**src/rtl/exec_hazard_ctrl_pkg.sv**
```systemverilog
// hazard_pkg: shared encodings and state type for the execute-stage hazard controller
package hazard_pkg;
   localparam logic [1:0] FWD_NONE   = 2'b00;
   localparam logic [1:0] FWD_W      = 2'b01;
   localparam logic [1:0] FWD_M      = 2'b10;
   localparam logic [1:0] REGSRC_MEM = 2'b01;

   typedef enum logic {RUN, MD_WAIT} state_t;

   function automatic logic [1:0] fwd_sel(input logic [4:0] src, input logic [4:0] rd_m, input logic we_m,
                                          input logic [4:0] rd_w, input logic we_w);
      return (we_m && rd_m != 5'd0 && rd_m == src) ? FWD_M :
             (we_w && rd_w != 5'd0 && rd_w == src) ? FWD_W : FWD_NONE;
   endfunction
endpackage

```
**src/rtl/exec_hazard_ctrl_if.sv**
```systemverilog
// exec_hazard_ctrl_if: pipeline-side signal bundle of the hazard controller
interface exec_hazard_ctrl_if #(parameter int CNT_W = 16);
   logic [4:0] r1AddrD, r2AddrD;
   logic [4:0] r1AddrE, r2AddrE, rdAddrE;
   logic       regWriteE;
   logic [1:0] regSrcE;
   logic       mdStartE;
   logic [4:0] rdAddrM;
   logic       regWriteM;
   logic [4:0] rdAddrW;
   logic       regWriteW;
   logic       wrongBranchE;
   logic       mdDone;
   logic [1:0] fwdA, fwdB;
   logic       stallF, stallD, stallE;
   logic       flushD, flushE, flushM;
   logic       mdGo, mdError;
   logic [CNT_W-1:0] stallCycles, flushCount;

   modport master (
      output r1AddrD, r2AddrD, r1AddrE, r2AddrE, rdAddrE, regWriteE, regSrcE, mdStartE,
             rdAddrM, regWriteM, rdAddrW, regWriteW, wrongBranchE, mdDone,
      input  fwdA, fwdB, stallF, stallD, stallE, flushD, flushE, flushM, mdGo, mdError,
             stallCycles, flushCount
   );

   modport slave (
      input  r1AddrD, r2AddrD, r1AddrE, r2AddrE, rdAddrE, regWriteE, regSrcE, mdStartE,
             rdAddrM, regWriteM, rdAddrW, regWriteW, wrongBranchE, mdDone,
      output fwdA, fwdB, stallF, stallD, stallE, flushD, flushE, flushM, mdGo, mdError,
             stallCycles, flushCount
   );
endinterface

```
**src/rtl/exec_hazard_ctrl_sat_counter.sv**
```systemverilog
// sat_counter: up-counter that sticks at all-ones instead of wrapping
module sat_counter #(parameter int W = 16) (
   input  logic         clk,
   input  logic         clr,
   input  logic         inc,
   output logic [W-1:0] cnt
);
   // count up on inc, hold at all-ones, clear synchronously
   always_ff @(posedge clk)
      if (clr) cnt <= '0;
      else if (inc && !(&cnt)) cnt <= cnt + 1'b1;
endmodule

```
**src/rtl/exec_hazard_ctrl.sv**
```systemverilog
// exec_hazard_ctrl: forwarding, load-use stall, mispredict flush and MUL/DIV hold control for E
module exec_hazard_ctrl import hazard_pkg::*; #(
   parameter int MD_TIMEOUT = 64,
   parameter int CNT_W      = 16
) (
   input logic               clk,
   input logic               rst,
   exec_hazard_ctrl_if.slave hz
);
   localparam int TW = MD_TIMEOUT > 1 ? $clog2(MD_TIMEOUT) : 1;

   state_t state, state_n;
   logic [TW-1:0] tmo;
   logic load_use, md_timeout, run, hold, br, lu, md;

   assign hz.fwdA = fwd_sel(hz.r1AddrE, hz.rdAddrM, hz.regWriteM, hz.rdAddrW, hz.regWriteW);
   assign hz.fwdB = fwd_sel(hz.r2AddrE, hz.rdAddrM, hz.regWriteM, hz.rdAddrW, hz.regWriteW);

   // state register; reset always lands in RUN, abandoning any MUL/DIV wait
   always_ff @(posedge clk)
      if (rst) state <= RUN;
      else state <= state_n;

   // timeout counter idles at zero in RUN so each wait starts counting from zero
   always_ff @(posedge clk)
      if (rst || state == RUN) tmo <= '0;
      else tmo <= tmo + 1'b1;

   // next state: enter MD_WAIT only when start wins priority, leave on done or timeout
   always_comb begin
      load_use   = hz.regWriteE && hz.regSrcE == REGSRC_MEM && hz.rdAddrE != 5'd0 &&
                   (hz.rdAddrE == hz.r1AddrD || hz.rdAddrE == hz.r2AddrD);
      md_timeout = state == MD_WAIT && !hz.mdDone && tmo == TW'(MD_TIMEOUT - 1);
      state_n    = state == RUN ? ((!hz.wrongBranchE && !load_use && hz.mdStartE) ? MD_WAIT : RUN)
                                : ((hz.mdDone || md_timeout) ? RUN : MD_WAIT);
   end

   // control outputs: branch beats load-use beats MUL/DIV start; everything quiet under reset
   always_comb begin
      run        = !rst && state == RUN;
      hold       = !rst && state == MD_WAIT && !hz.mdDone && !md_timeout;
      br         = run && hz.wrongBranchE;
      lu         = run && !hz.wrongBranchE && load_use;
      md         = run && !hz.wrongBranchE && !load_use && hz.mdStartE;
      hz.stallF  = lu || md || hold;
      hz.stallD  = lu || md || hold;
      hz.stallE  = md || hold;
      hz.flushD  = br;
      hz.flushE  = br || lu;
      hz.flushM  = md || hold;
      hz.mdGo    = md;
      hz.mdError = !rst && md_timeout;
   end

   sat_counter #(.W(CNT_W)) u_stall_cnt (.clk(clk), .clr(rst), .inc(hz.stallF), .cnt(hz.stallCycles));
   sat_counter #(.W(CNT_W)) u_flush_cnt (.clk(clk), .clr(rst), .inc(br), .cnt(hz.flushCount));
endmodule

```
**src/flat_wrapper.sv**
```systemverilog
// flat-port wrapper written by rule: the top's interface ports become plain ports
module exec_hazard_ctrl_flat import hazard_pkg::*;
#(
   parameter int MD_TIMEOUT = 64,
   parameter int CNT_W      = 16
)
  (clk, rst, hz_r1AddrD, hz_r2AddrD, hz_r1AddrE, hz_r2AddrE, hz_rdAddrE, hz_regWriteE, hz_regSrcE, hz_mdStartE, hz_rdAddrM, hz_regWriteM, hz_rdAddrW, hz_regWriteW, hz_wrongBranchE, hz_mdDone, hz_fwdA, hz_fwdB, hz_stallF, hz_stallD, hz_stallE, hz_flushD, hz_flushE, hz_flushM, hz_mdGo, hz_mdError, hz_stallCycles, hz_flushCount);
  exec_hazard_ctrl_if #(.CNT_W(CNT_W)) hz_i ();
  input logic clk;
  input logic rst;
  input wire logic [$bits(hz_i.r1AddrD)-1:0] hz_r1AddrD;
  input wire logic [$bits(hz_i.r2AddrD)-1:0] hz_r2AddrD;
  input wire logic [$bits(hz_i.r1AddrE)-1:0] hz_r1AddrE;
  input wire logic [$bits(hz_i.r2AddrE)-1:0] hz_r2AddrE;
  input wire logic [$bits(hz_i.rdAddrE)-1:0] hz_rdAddrE;
  input wire logic [$bits(hz_i.regWriteE)-1:0] hz_regWriteE;
  input wire logic [$bits(hz_i.regSrcE)-1:0] hz_regSrcE;
  input wire logic [$bits(hz_i.mdStartE)-1:0] hz_mdStartE;
  input wire logic [$bits(hz_i.rdAddrM)-1:0] hz_rdAddrM;
  input wire logic [$bits(hz_i.regWriteM)-1:0] hz_regWriteM;
  input wire logic [$bits(hz_i.rdAddrW)-1:0] hz_rdAddrW;
  input wire logic [$bits(hz_i.regWriteW)-1:0] hz_regWriteW;
  input wire logic [$bits(hz_i.wrongBranchE)-1:0] hz_wrongBranchE;
  input wire logic [$bits(hz_i.mdDone)-1:0] hz_mdDone;
  output wire logic [$bits(hz_i.fwdA)-1:0] hz_fwdA;
  output wire logic [$bits(hz_i.fwdB)-1:0] hz_fwdB;
  output wire logic [$bits(hz_i.stallF)-1:0] hz_stallF;
  output wire logic [$bits(hz_i.stallD)-1:0] hz_stallD;
  output wire logic [$bits(hz_i.stallE)-1:0] hz_stallE;
  output wire logic [$bits(hz_i.flushD)-1:0] hz_flushD;
  output wire logic [$bits(hz_i.flushE)-1:0] hz_flushE;
  output wire logic [$bits(hz_i.flushM)-1:0] hz_flushM;
  output wire logic [$bits(hz_i.mdGo)-1:0] hz_mdGo;
  output wire logic [$bits(hz_i.mdError)-1:0] hz_mdError;
  output wire logic [$bits(hz_i.stallCycles)-1:0] hz_stallCycles;
  output wire logic [$bits(hz_i.flushCount)-1:0] hz_flushCount;
  assign hz_i.r1AddrD = hz_r1AddrD;
  assign hz_i.r2AddrD = hz_r2AddrD;
  assign hz_i.r1AddrE = hz_r1AddrE;
  assign hz_i.r2AddrE = hz_r2AddrE;
  assign hz_i.rdAddrE = hz_rdAddrE;
  assign hz_i.regWriteE = hz_regWriteE;
  assign hz_i.regSrcE = hz_regSrcE;
  assign hz_i.mdStartE = hz_mdStartE;
  assign hz_i.rdAddrM = hz_rdAddrM;
  assign hz_i.regWriteM = hz_regWriteM;
  assign hz_i.rdAddrW = hz_rdAddrW;
  assign hz_i.regWriteW = hz_regWriteW;
  assign hz_i.wrongBranchE = hz_wrongBranchE;
  assign hz_i.mdDone = hz_mdDone;
  assign hz_fwdA = hz_i.fwdA;
  assign hz_fwdB = hz_i.fwdB;
  assign hz_stallF = hz_i.stallF;
  assign hz_stallD = hz_i.stallD;
  assign hz_stallE = hz_i.stallE;
  assign hz_flushD = hz_i.flushD;
  assign hz_flushE = hz_i.flushE;
  assign hz_flushM = hz_i.flushM;
  assign hz_mdGo = hz_i.mdGo;
  assign hz_mdError = hz_i.mdError;
  assign hz_stallCycles = hz_i.stallCycles;
  assign hz_flushCount = hz_i.flushCount;
  exec_hazard_ctrl #(.MD_TIMEOUT(MD_TIMEOUT), .CNT_W(CNT_W)) u_core (.clk(clk), .rst(rst), .hz(hz_i));
endmodule
```
**config.mk**
```make
export PLATFORM = asap7
export DESIGN_NAME = exec_hazard_ctrl_flat
export DESIGN_NICKNAME = d
export VERILOG_FILES = /design/src/rtl/exec_hazard_ctrl_pkg.sv /design/src/rtl/exec_hazard_ctrl_if.sv /design/src/rtl/exec_hazard_ctrl_sat_counter.sv /design/src/rtl/exec_hazard_ctrl.sv /design/src/flat_wrapper.sv
export SDC_FILE = /design/constraint.sdc
export NUM_CORES = 1
export LEC_CHECK = 0
export ABC_AREA = 0
export BUFFER_PORTS_ARGS = -buffer_cell BUFx2_ASAP7_75t_R
export CAP_MARGIN = 0
export CORE_ASPECT_RATIO = 1.2
export CORE_MARGIN = 1.5
export CORE_UTILIZATION = 52
export CORNER = BC
export DETAILED_ROUTE_END_ITERATION = 10
export PLACE_DENSITY = 0.91
export SYNTH_ARGS = -nofsm -noshare
export SYNTH_HDL_FRONTEND = slang
export SYNTH_SLANG_ARGS = --single-unit
```
**constraint.sdc**
```tcl
# times in ps, capacitances in fF
create_clock -name clk -period 285 [get_ports clk]
set_input_delay 14.25 -clock clk [delete_from_list [all_inputs] [get_ports clk]]
set_output_delay 14.25 -clock clk [all_outputs]
set_load 3 [all_outputs]
```
# Yosys cells after proc, flatten, opt, wreduce, memory -nomap -nowiden
# Index checks and enable logic that the tools add are counted.
[classes]
eq_ne = 8
bitwise_logic = 1
reduce_logical = 44
n_addsub = 3
muxes = 7
[ops]
columns = ["op", "n"]
rows = [
  ["$add 16x1->16 const B", 2],
  ["$reduce_and 16->1", 2],
  ["$eq 5x5->1", 6],
  ["$logic_and 1x1->1", 25],
  ["$reduce_bool 5->1", 3],
  ["$logic_not 1->1", 7],
  ["$logic_or 1x1->1", 7],
  ["$add 6x1->6 const B", 1],
  ["$eq 6x6->1 const B", 1],
  ["$mux 1", 5],
  ["$mux 2", 2],
  ["$eq 2x1->1 const B", 1],
  ["$not 1->1", 1],
]
[totals]
register_bits = 39
input_bits = 45
word_cells = 67
output_inout_bits = 44

# Longest topological paths before layout
# Gate-level depths: netlist of the first run.
[logic_depth]
depth_word = 10
ltp_mapped = 8
ltp_nobuf = 7

# Hierarchy
# A second synthesis of the first run with hierarchy kept.
[unflattened]
hier_cells = 301
hier_area_um2 = 38.170
[by_module_without_submodules]
columns = ["module", "cells_each", "instances", "seq_area_each_um2", "area_each_um2"]
rows = [
  ["sat_counter", 106, 2, 4.666, 13.209],
  ["exec_hazard_ctrl", 89, 1, 2.041, 11.751],
]

# Least setup slack after synthesis of the first run
# Ideal clock, no wire load.
[synth_timing]
path_kind = "reg-to-reg"
startpoint = "register u_core.u_flush_cnt.cnt[0]"
endpoint = "register u_core.u_flush_cnt.cnt[12]"
n_path_buf = 1
period_less_slack_ps = 240.5
t_required_ps = 270.1
path_stages_with_launch = 8
setup_ps = 14.9
arrival_ps = 225.6
path_slack_ps = 44.5
cell_sequence = "DFFHQNx1 > OR4x2 > OR5x1 > BUFx3 > OR4x2 > OR3x2 > XNOR2x1 > AND2x4"
[synth_between]
elab_chain_len = 3
elab_cells_between_ends = 4
cone_classes = "add/sub (1); reduce/logical (3)"
[synth_lines]
columns = ["item", "line_no", "source"]
rows = [
  ["from (decl)", "exec_hazard_ctrl_sat_counter.sv:6", "output logic [W-1:0] cnt"],
  ["from (signal assigned)", "exec_hazard_ctrl_sat_counter.sv:11", "else if (inc && !(&cnt)) cnt <= cnt + 1'b1;"],
  ["parallel branches: the longest is 3 deep, another holds $add 16x1->16", "-", ""],
]
# Parallel ways; which one is timed is not known.
# A chain may end at the register's enable or synchronous reset.

# Worst setup path after layout of the first run
[layout_timing]
startpoint = "register u_core.tmo[0]"
endpoint = "output hz_stallF"
[layout_between]
elab_chain_len = 5
[layout_lines]
columns = ["item", "line_no", "source"]
rows = [
  ["from (decl)", "exec_hazard_ctrl.sv:13", "logic [TW-1:0] tmo;"],
  ["from (signal assigned)", "exec_hazard_ctrl.sv:27", "else tmo <= tmo + 1'b1;"],
  ["$eq 6x6->1", "exec_hazard_ctrl.sv:33", "md_timeout = state == MD_WAIT && !hz.mdDone && tmo == TW'(MD_TIMEOUT - 1);"],
  ["$logic_and 1x1->1", "exec_hazard_ctrl.sv:33", ""],
  ["$logic_not 1->1", "exec_hazard_ctrl.sv:41", "hold = !rst && state == MD_WAIT && !hz.mdDone && !md_timeout;"],
  ["$logic_and 1x1->1", "exec_hazard_ctrl.sv:41", ""],
  ["$logic_or 1x1->1", "exec_hazard_ctrl.sv:45", "hz.stallF = lu || md || hold;"],
  ["to (decl)", "flat_wrapper.sv:27", "output wire logic [$bits(hz_i.stallF)-1:0] hz_stallF;"],
]
# No other way between the ends.

==> results.txt, run 1 <==
----------------------------------------------------
[Die]
  Starting utilization of the core area ... 53.5%
  Total die area ... 128 sq um
  Height of the chip ... 12.1 um
  I/O pin cnt ... 89
  Core Box Area ... 66.9 sq um
  Die X-Extent ... ~11 um
  Total number of placement rows ... 33

[Setup path]
  Depth of the most critical reg-to-reg path ... 6
  Type of the worst setup path ... flop to output port
  Arrival time at the worst endpoint ... between 200 and 300 ps
  Critical register-to-register path startpoint ... u_core.u_flush_cnt.cnt[0]$_SDFFE_PP0P_
  Worst setup SP type ... flop
  Maximum fanout along the worst path ... 32
  Cell repeated most along the worst path ... AO21x1_ASAP7_75t_R
  Delay of the slowest cell on the worst path ... just over 50 ps
  Endpoint required time on the critical path ... 271 ps
  Worst r2r dst ... u_core.u_flush_cnt.cnt[7]$_SDFFE_PP0P_
  Cell with the largest stage delay on the worst path ... DFFHQNx1_ASAP7_75t_R
  Endpoint type of the worst setup path ... output port
  Setup slack of the most critical reg-to-reg path ... roughly 28 ps
  Critical-path cell list ... OR5x1 > OA211x2 > AO21x1 > AO21x1 > BUFx6f > BUFx2

[Synthesis]
  Post-synth top area cell ... DFFHQNx1_ASAP7_75t_R
  Complex-gate fraction of the synthesized area ... around a tenth
  Top cells by area, synth ... DFFHQNx1_ASAP7_75t_R (32%), XNOR2x2_ASAP7_75t_R (11%), AND3x1_ASAP7_75t_R (7.3%), NAND2x1_ASAP7_75t_R (6.1%), XOR2x2_ASAP7_75t_R (4.9%)
  Yosys reg bits ... 39
  Adder-Cell Fraction of Synth Area ... 0%
  Simple-gate area share of the yosys netlist ... 34.4%
  Most numerous cell types in the synthesized netlist ... DFFHQNx1_ASAP7_75t_R (39), INVx1_ASAP7_75t_R (39), AND3x1_ASAP7_75t_R (30)
  Fraction of registers with async set/reset ... 0%
  YS warnings ... 1
  Most used flip-flop cell after synthesis ... DFFHQNx1_ASAP7_75t_R
  Synth Instances ... around 290
  Count of distinct cell types in the synthesized netlist ... 30
  Largest family of logic cells by synthesized area ... simple AND/OR/NAND/NOR gates
  Syn Nets ... roughly 330
  Area share of the leading cell type in the synthesized netlist ... around a third
  Xor/xnor share of the synthesized area ... 16.2%
  Area of the mapped netlist ... 35.8 sq um
  Synthesized area per cell ... 0.125 sq um
  Sequential cell area fraction in the yosys report ... about a third

[CTS]
  Number of sinks handled by clock tree synthesis ... 39
  Resize count post-CTS ... 0
  TritonCTS clock tree ... built
  Clock tree buffer depth ... 2
  Number of setup buffers added after CTS ... 0
  Clk pin slew, worst setup/hold paths ... roughly 26 ps
  Hold bufs inserted after CTS ... 2
  H-tree depth ... 2
  Latest clock arrival within the worst-skew pair ... 39 ps
  Number of buffers created by CTS ... 5
  Root cell of the clock tree ... BUFx2_ASAP7_75t_R

[Placed design]
  Number of instances in the placed design ... 431
  PortBufs ... 88
  HPWL after detailed placement ... 634 um
  Gp weighted congestion ... about 0.56

[Worst hold path]
  End of the worst hold path ... u_core.state$_SDFF_PP0_
  Type of the tightest min-delay check ... input pin to flop
  Startpoint of the tightest hold check path ... hz_mdStartE
  Cell depth of the worst hold path ... 3

[STA]
  RSZ-0062 raised after global routing ... no
  Setup skew after layout ... around 4.5 ps
  Share of the clock period used by the worst path after layout ... 93.5%
  F_max ... 3750 MHz
  Remaining max-slew budget at the tightest pin ... 81.0%
  Time the final worst path needs with I/O delays and setup ... 266 ps
  Worst-margin pin slew ... 60.7 ps
  Count of pins over their slew limit ... 0
  Final setup violation count ... 0
  Number of hold violations in the final report ... 0
  Worst hold margin ... just under 3 ps
  Post-route setup TNS ... 0 ps

[Global route]
  Number of global-route vias before repair ... 2747
  Total gr overflow ... 0
  Largest net degree at the start of global routing ... 33
  GRT Util Overall ... under 10%
  Global-route wire length before repair ... 1230 um

[Finish]
  Layout-stage area growth over the synthesis result ... 24.1%
  Post-layout nets ... 419
  Ant diodes ... 0
  Non-Filler Instances ... 441
  Fraction of final layout cells with drive strength greater than 1 ... 45.3%
  Util after Layout ... 66.4%

[Power]
  Peak supply drop ... 2.30 mV
  Pwr/cell area ... 9250 nW/um^2
  Pwr Total ... ~410 uW
  Total leakage power ... 0.0291 uW

[Job]
  Maximum Capacitance Violations ... 0

[Detailed routing]
  Vias ... between 2000 and 3000
  DR DRC count ... 0
  Detailed Route WL ... 755 um
  DR vias/cell ... ~6.3
  Number of search-and-repair iterations in the first detailed-routing pass ... 3
  DR iter-0 viols ... 53
  Post-DR wirelength/cell ... approximately 1.7 um
  Routed Antenna Nets ... 0

[Run status]
  Result of the run ... finished, final reports clean

----------------------------------------------------
## final cells by class
class                           count  area [sq um]
Inverter                           39          1.71
Multi-Input combinational cell    196          21.8
Fill cell                         362          22.5
Clock buffer                        8         0.744
Sequential cell                    39          11.4
Timing Repair Buffer               93          6.88
Tap cell                           66          1.92
## worst max path at each step
stage,start,to,cells past startpoint
final,u_core.tmo[0]$_SDFF_PP0_,hz_stallF,6
after global routing,u_core.tmo[0]$_SDFF_PP0_,hz_stallD,6
after CTS,u_core.tmo[0]$_SDFF_PP0_,hz_stallF,6
after global placement,u_core.u_flush_cnt.cnt[0]$_SDFFE_PP0P_,u_core.u_flush_cnt.cnt[7]$_SDFFE_PP0P_,6
after detailed placement,u_core.u_flush_cnt.cnt[0]$_SDFFE_PP0P_,u_core.u_flush_cnt.cnt[7]$_SDFFE_PP0P_,6
after floorplan,u_core.u_flush_cnt.cnt[0]$_SDFFE_PP0P_,u_core.u_flush_cnt.cnt[12]$_SDFFE_PP0P_,7
## worst max-delay path, delay by kind of cell (launching register included)
kind | cells | cell delay, ps
AO/OA/AOI/OAI | 3 | 64
buffers and inverters | 2 | 47
flip-flops | 1 | 51
AND/OR/NAND/NOR | 1 | 41
## logic make-up after synthesis
family,after synthesis
buffers and inverters,51
and+or+nand+nor,126
xor gates and xnor gates,36
DFF,39
AOI/OAI and AO/OA,34
## registers in the layout, summed over array words and instances (netlist names)
signal and count:
u_core.u_flush_cnt.cnt 16, u_core.u_stall_cnt.cnt 16, u_core.tmo 6, u_core.state 1
## per-layer routing
metal | part of all wire, % | global-route usage [%] | routed length, um
M7 | 0 | 0 | 0
M6 | 0 | 0 | 0
M5 | 4.0 | 2.23 | 30
M4 | 14 | 4.85 | 107
M3 | 48 | 14.7 | 364
M2 | 33 | 13.8 | 252
## through the flow
stage	area [sq um]	worst slack (ps)
after floorplan	35.8	44.5
after global placement	43.5	35.5
after detailed placement	43.5	30.7
after CTS	44.4	21.8
after global routing	44.4	9.64
final	44.4	18.6
## cells in the final DEF (no fill, tap or decap), types with 9 or more instances in the layout
master / n
AND3x1_ASAP7_75t_R: 30
NOR2x1_ASAP7_75t_R: 9
INVx1_ASAP7_75t_R: 39
XOR2x2_ASAP7_75t_R: 11
XNOR2x2_ASAP7_75t_R: 24
NAND2x1_ASAP7_75t_R: 25
DFFHQNx1_ASAP7_75t_R: 39
OR2x2_ASAP7_75t_R: 10
BUFx2_ASAP7_75t_R: 97
AO21x1_ASAP7_75t_R: 16
## report_power, final
part	internal, uW	total [uW]	switching, uW
sequential	207	209	1.99
clock	56.2	123	66.8
combinational	45.1	78.6	33.6
total	308	411	102
Note: power is estimated with default switching activity, not from simulation.
==> inputs of run 2 (changes only) <==
--- a/config.mk
+++ b/config.mk
@@ -13,7 +13,7 @@
 export CORE_UTILIZATION = 52
 export CORNER = BC
 export DETAILED_ROUTE_END_ITERATION = 10
-export PLACE_DENSITY = 0.91
+export PLACE_DENSITY_LB_ADDON = 0.2
 export SYNTH_ARGS = -nofsm -noshare
 export SYNTH_HDL_FRONTEND = slang
 export SYNTH_SLANG_ARGS = --single-unit
==> results.txt, run 2 (synthesized netlist as in run 1, its figures left out) <==
----------------------------------------------------
[Finish]
  Fraction of final layout cells with drive strength greater than 1 ... 46.0% (+0.70 points)
  Post-layout nets ... 422 (+0.72%)
  Most frequent standard cell in the layout excluding fill and tap cells ... BUFx2_ASAP7_75t_R
  Layout-stage area growth over the synthesis result ... 26.0%
  Most frequent cells in the layout ... BUFx2_ASAP7_75t_R (97), INVx1_ASAP7_75t_R (39), DFFHQNx1_ASAP7_75t_R (39), AND3x1_ASAP7_75t_R (30), NAND2x1_ASAP7_75t_R (25)
  Ant diodes ... 0 (unchanged)
  Largest regs ... u_core.u_flush_cnt.cnt: 16 flops, u_core.u_stall_cnt.cnt: 16 flops, u_core.tmo: 6 flops
  Filler instances ... 370 (+2.2%)

[Die]
  Height of the chip ... 12.1 um (unchanged)
  Starting utilization of the core area ... 53.5% (unchanged)
  Total number of placement rows ... 33 (unchanged)
  Die X-Extent ... 10.6 um (unchanged)
  Core Box Area ... 66.9 sq um (unchanged)
  I/O pin cnt ... 89 (unchanged)
  Total die area ... 128 sq um (unchanged)

[Detailed routing]
  Detailed Route WL ... 735 um (-2.6%)
  DR iter-0 viols ... 39 (-26%)
  Vias ... 2725 (-1.6%)
  Routed Antenna Nets ... 0 (unchanged)
  Number of search-and-repair iterations in the first detailed-routing pass ... 4 (+1)
  DR vias/cell ... 6.14 (-2.3%)
  Post-DR wirelength/cell ... 1.66 um (-3.3%)
  DR DRC count ... 0 (unchanged)

[Job]
  Maximum Capacitance Violations ... 0 (unchanged)

[STA]
  Number of hold violations in the final report ... 0 (unchanged)
  Smallest setup slack after layout ... 15.7 ps (-2.82 ps)
  Worst hold margin ... 7.10 ps (+4.14 ps)
  Post-route setup TNS ... 0 ps (unchanged)
  F_max ... 3710 MHz (-1.0%)
  Setup skew after layout ... 4.04 ps (-0.510 ps)
  Remaining max-slew budget at the tightest pin ... 80.0% (-1.0 points)
  Final setup violation count ... 0 (unchanged)
  Count of pins over their slew limit ... 0 (unchanged)
  Time the final worst path needs with I/O delays and setup ... 269 ps (+2.82 ps)
  Share of the clock period used by the worst path after layout ... 94.5% (+0.99 points)
  Worst-margin pin slew ... 63.9 ps (+3.28 ps)
  RSZ-0062 raised after global routing ... no

[CTS]
  H-tree depth ... 2 (unchanged)
  Root cell of the clock tree ... BUFx2_ASAP7_75t_R
  Clock tree buffer depth ... 2 (unchanged)
  Latest clock arrival within the worst-skew pair ... 40 ps (about the same)
  Number of sinks handled by clock tree synthesis ... 39 (unchanged)
  Clk pin slew, worst setup/hold paths ... 28 ps (+2 ps)
  TritonCTS clock tree ... built
  Number of buffers created by CTS ... 5 (unchanged)

[Placed design]
  HPWL after detailed placement ... 610 um (-3.7%)
  PortBufs ... 88 (unchanged)
  Gp weighted congestion ... 0.546 (-1.7%)
  Pre-CTS worst setup slack ... 32.9 ps (+2.21 ps)

[Worst hold path]
  Type of the tightest min-delay check ... input pin to flop

[Power]
  Pwr Total ... 459 uW (+12%)
  Pwr/cell area ... 10200 nW/um^2 (+10%)
  Peak supply drop ... 4.22 mV (+84%)
  Total leakage power ... 0.0299 uW (+2.6%)

[Setup path]
  Maximum fanout along the worst path ... 14 (-56%)
  Type of the worst setup path ... flop to output port
  Endpoint type of the worst setup path ... output port
  Worst setup SP type ... flop
  Arrival time at the worst endpoint ... 255 ps (+3 ps)
  Endpoint required time on the critical path ... 271 ps (about the same)

[Global route]
  Total gr overflow ... 0 (unchanged)
  Largest net degree at the start of global routing ... 31 (-6.1%)
  Global-route wire length before repair ... 1210 um (-1.5%)
  Number of global-route vias before repair ... 2771 (+0.87%)
  GRT Util Overall ... 7.12% (-0.14 points)

[Run status]
  Result of the run ... finished, final reports clean

----------------------------------------------------
==> run 2: changes by cell type in the layout (fill, tap and decap cells not counted) <==
| cell | previous run | this run |
|---|---|---|
| BUFx6f_ASAP7_75t_R | 1 | 2 |
| AO21x1_ASAP7_75t_R | 16 | 15 |
| AO21x2_ASAP7_75t_R | 0 | 1 |
| BUFx3_ASAP7_75t_R | 2 | 3 |
| BUFx24_ASAP7_75t_R | 0 | 1 |
==> run 2: repair_timing <==
action                                  in CTS  in global routing
setup buffers                                0                  1
hold buffers                                 2                  1
endpoints found under the setup margin       0                  2
hold endpoints to repair                     2                  1
resized for setup                            0                  1
==> run 2: path summary, 6_finish.rpt <==
check                                               start                                      end  slack [ps]  cells after the start
setup / recovery                 u_core.tmo[1]$_SDFF_PP0_                                hz_stallF          16                      6
setup reg to reg   u_core.u_flush_cnt.cnt[0]$_SDFFE_PP0P_   u_core.u_flush_cnt.cnt[6]$_SDFFE_PP0P_          33                      7
hold / removal                                        rst  u_core.u_flush_cnt.cnt[14]$_SDFFE_PP0P_           7                      4
hold reg to reg   u_core.u_flush_cnt.cnt[15]$_SDFFE_PP0P_  u_core.u_flush_cnt.cnt[14]$_SDFFE_PP0P_          40                      1
==> run 2: worst max-delay path: stages, from the launching register on <==
cell and delay [ps]:
DFFHQNx1_ASAP7_75t_R 50, OR5x1_ASAP7_75t_R 42, OA211x2_ASAP7_75t_R 30, AO21x1_ASAP7_75t_R 17, AO21x2_ASAP7_75t_R 28, BUFx6f_ASAP7_75t_R 22
BUFx2_ASAP7_75t_R 20
==> run 2: final cells by class <==
cell class                 instances  area, sq um  share of cell area, %
clock buffer                       8         1.11                   2.46
tap                               66         1.92                   4.27
sequential                        39         11.4                   25.2
multi-input combinational        196         21.8                   48.3
inverter                          39         1.71                   3.79
timing repair buffer              96         7.19                   15.9
==> run 2: report_power, final <==
part           internal (uW)  switching, uW  total, uW
Combinational           46.3           33.4       79.7
Clock                   98.5           72.2        171
Sequential               207           1.90        209
==> run 2: per-stage QoR <==
step	cell area, sq um	utilization (%)	std cells
2_1_floorplan	35.8	-	286
3_3_place_gp	43.6	65.2	432
3_5_place_dp	43.6	65.2	432
4_1_cts	44.9	67.1	442
5_1_grt	45.1	67.4	444
6_report	45.1	67.4	444
==> run 2: per-layer routing <==
layer	track usage [%]	vias to the layer above	wire, um
M3	14.0	147	340
M6	0	0	0
M1	-	1138	-
M4	4.56	46	89
M7	0	-	0
M5	3.03	0	40
M2	13.4	1394	265
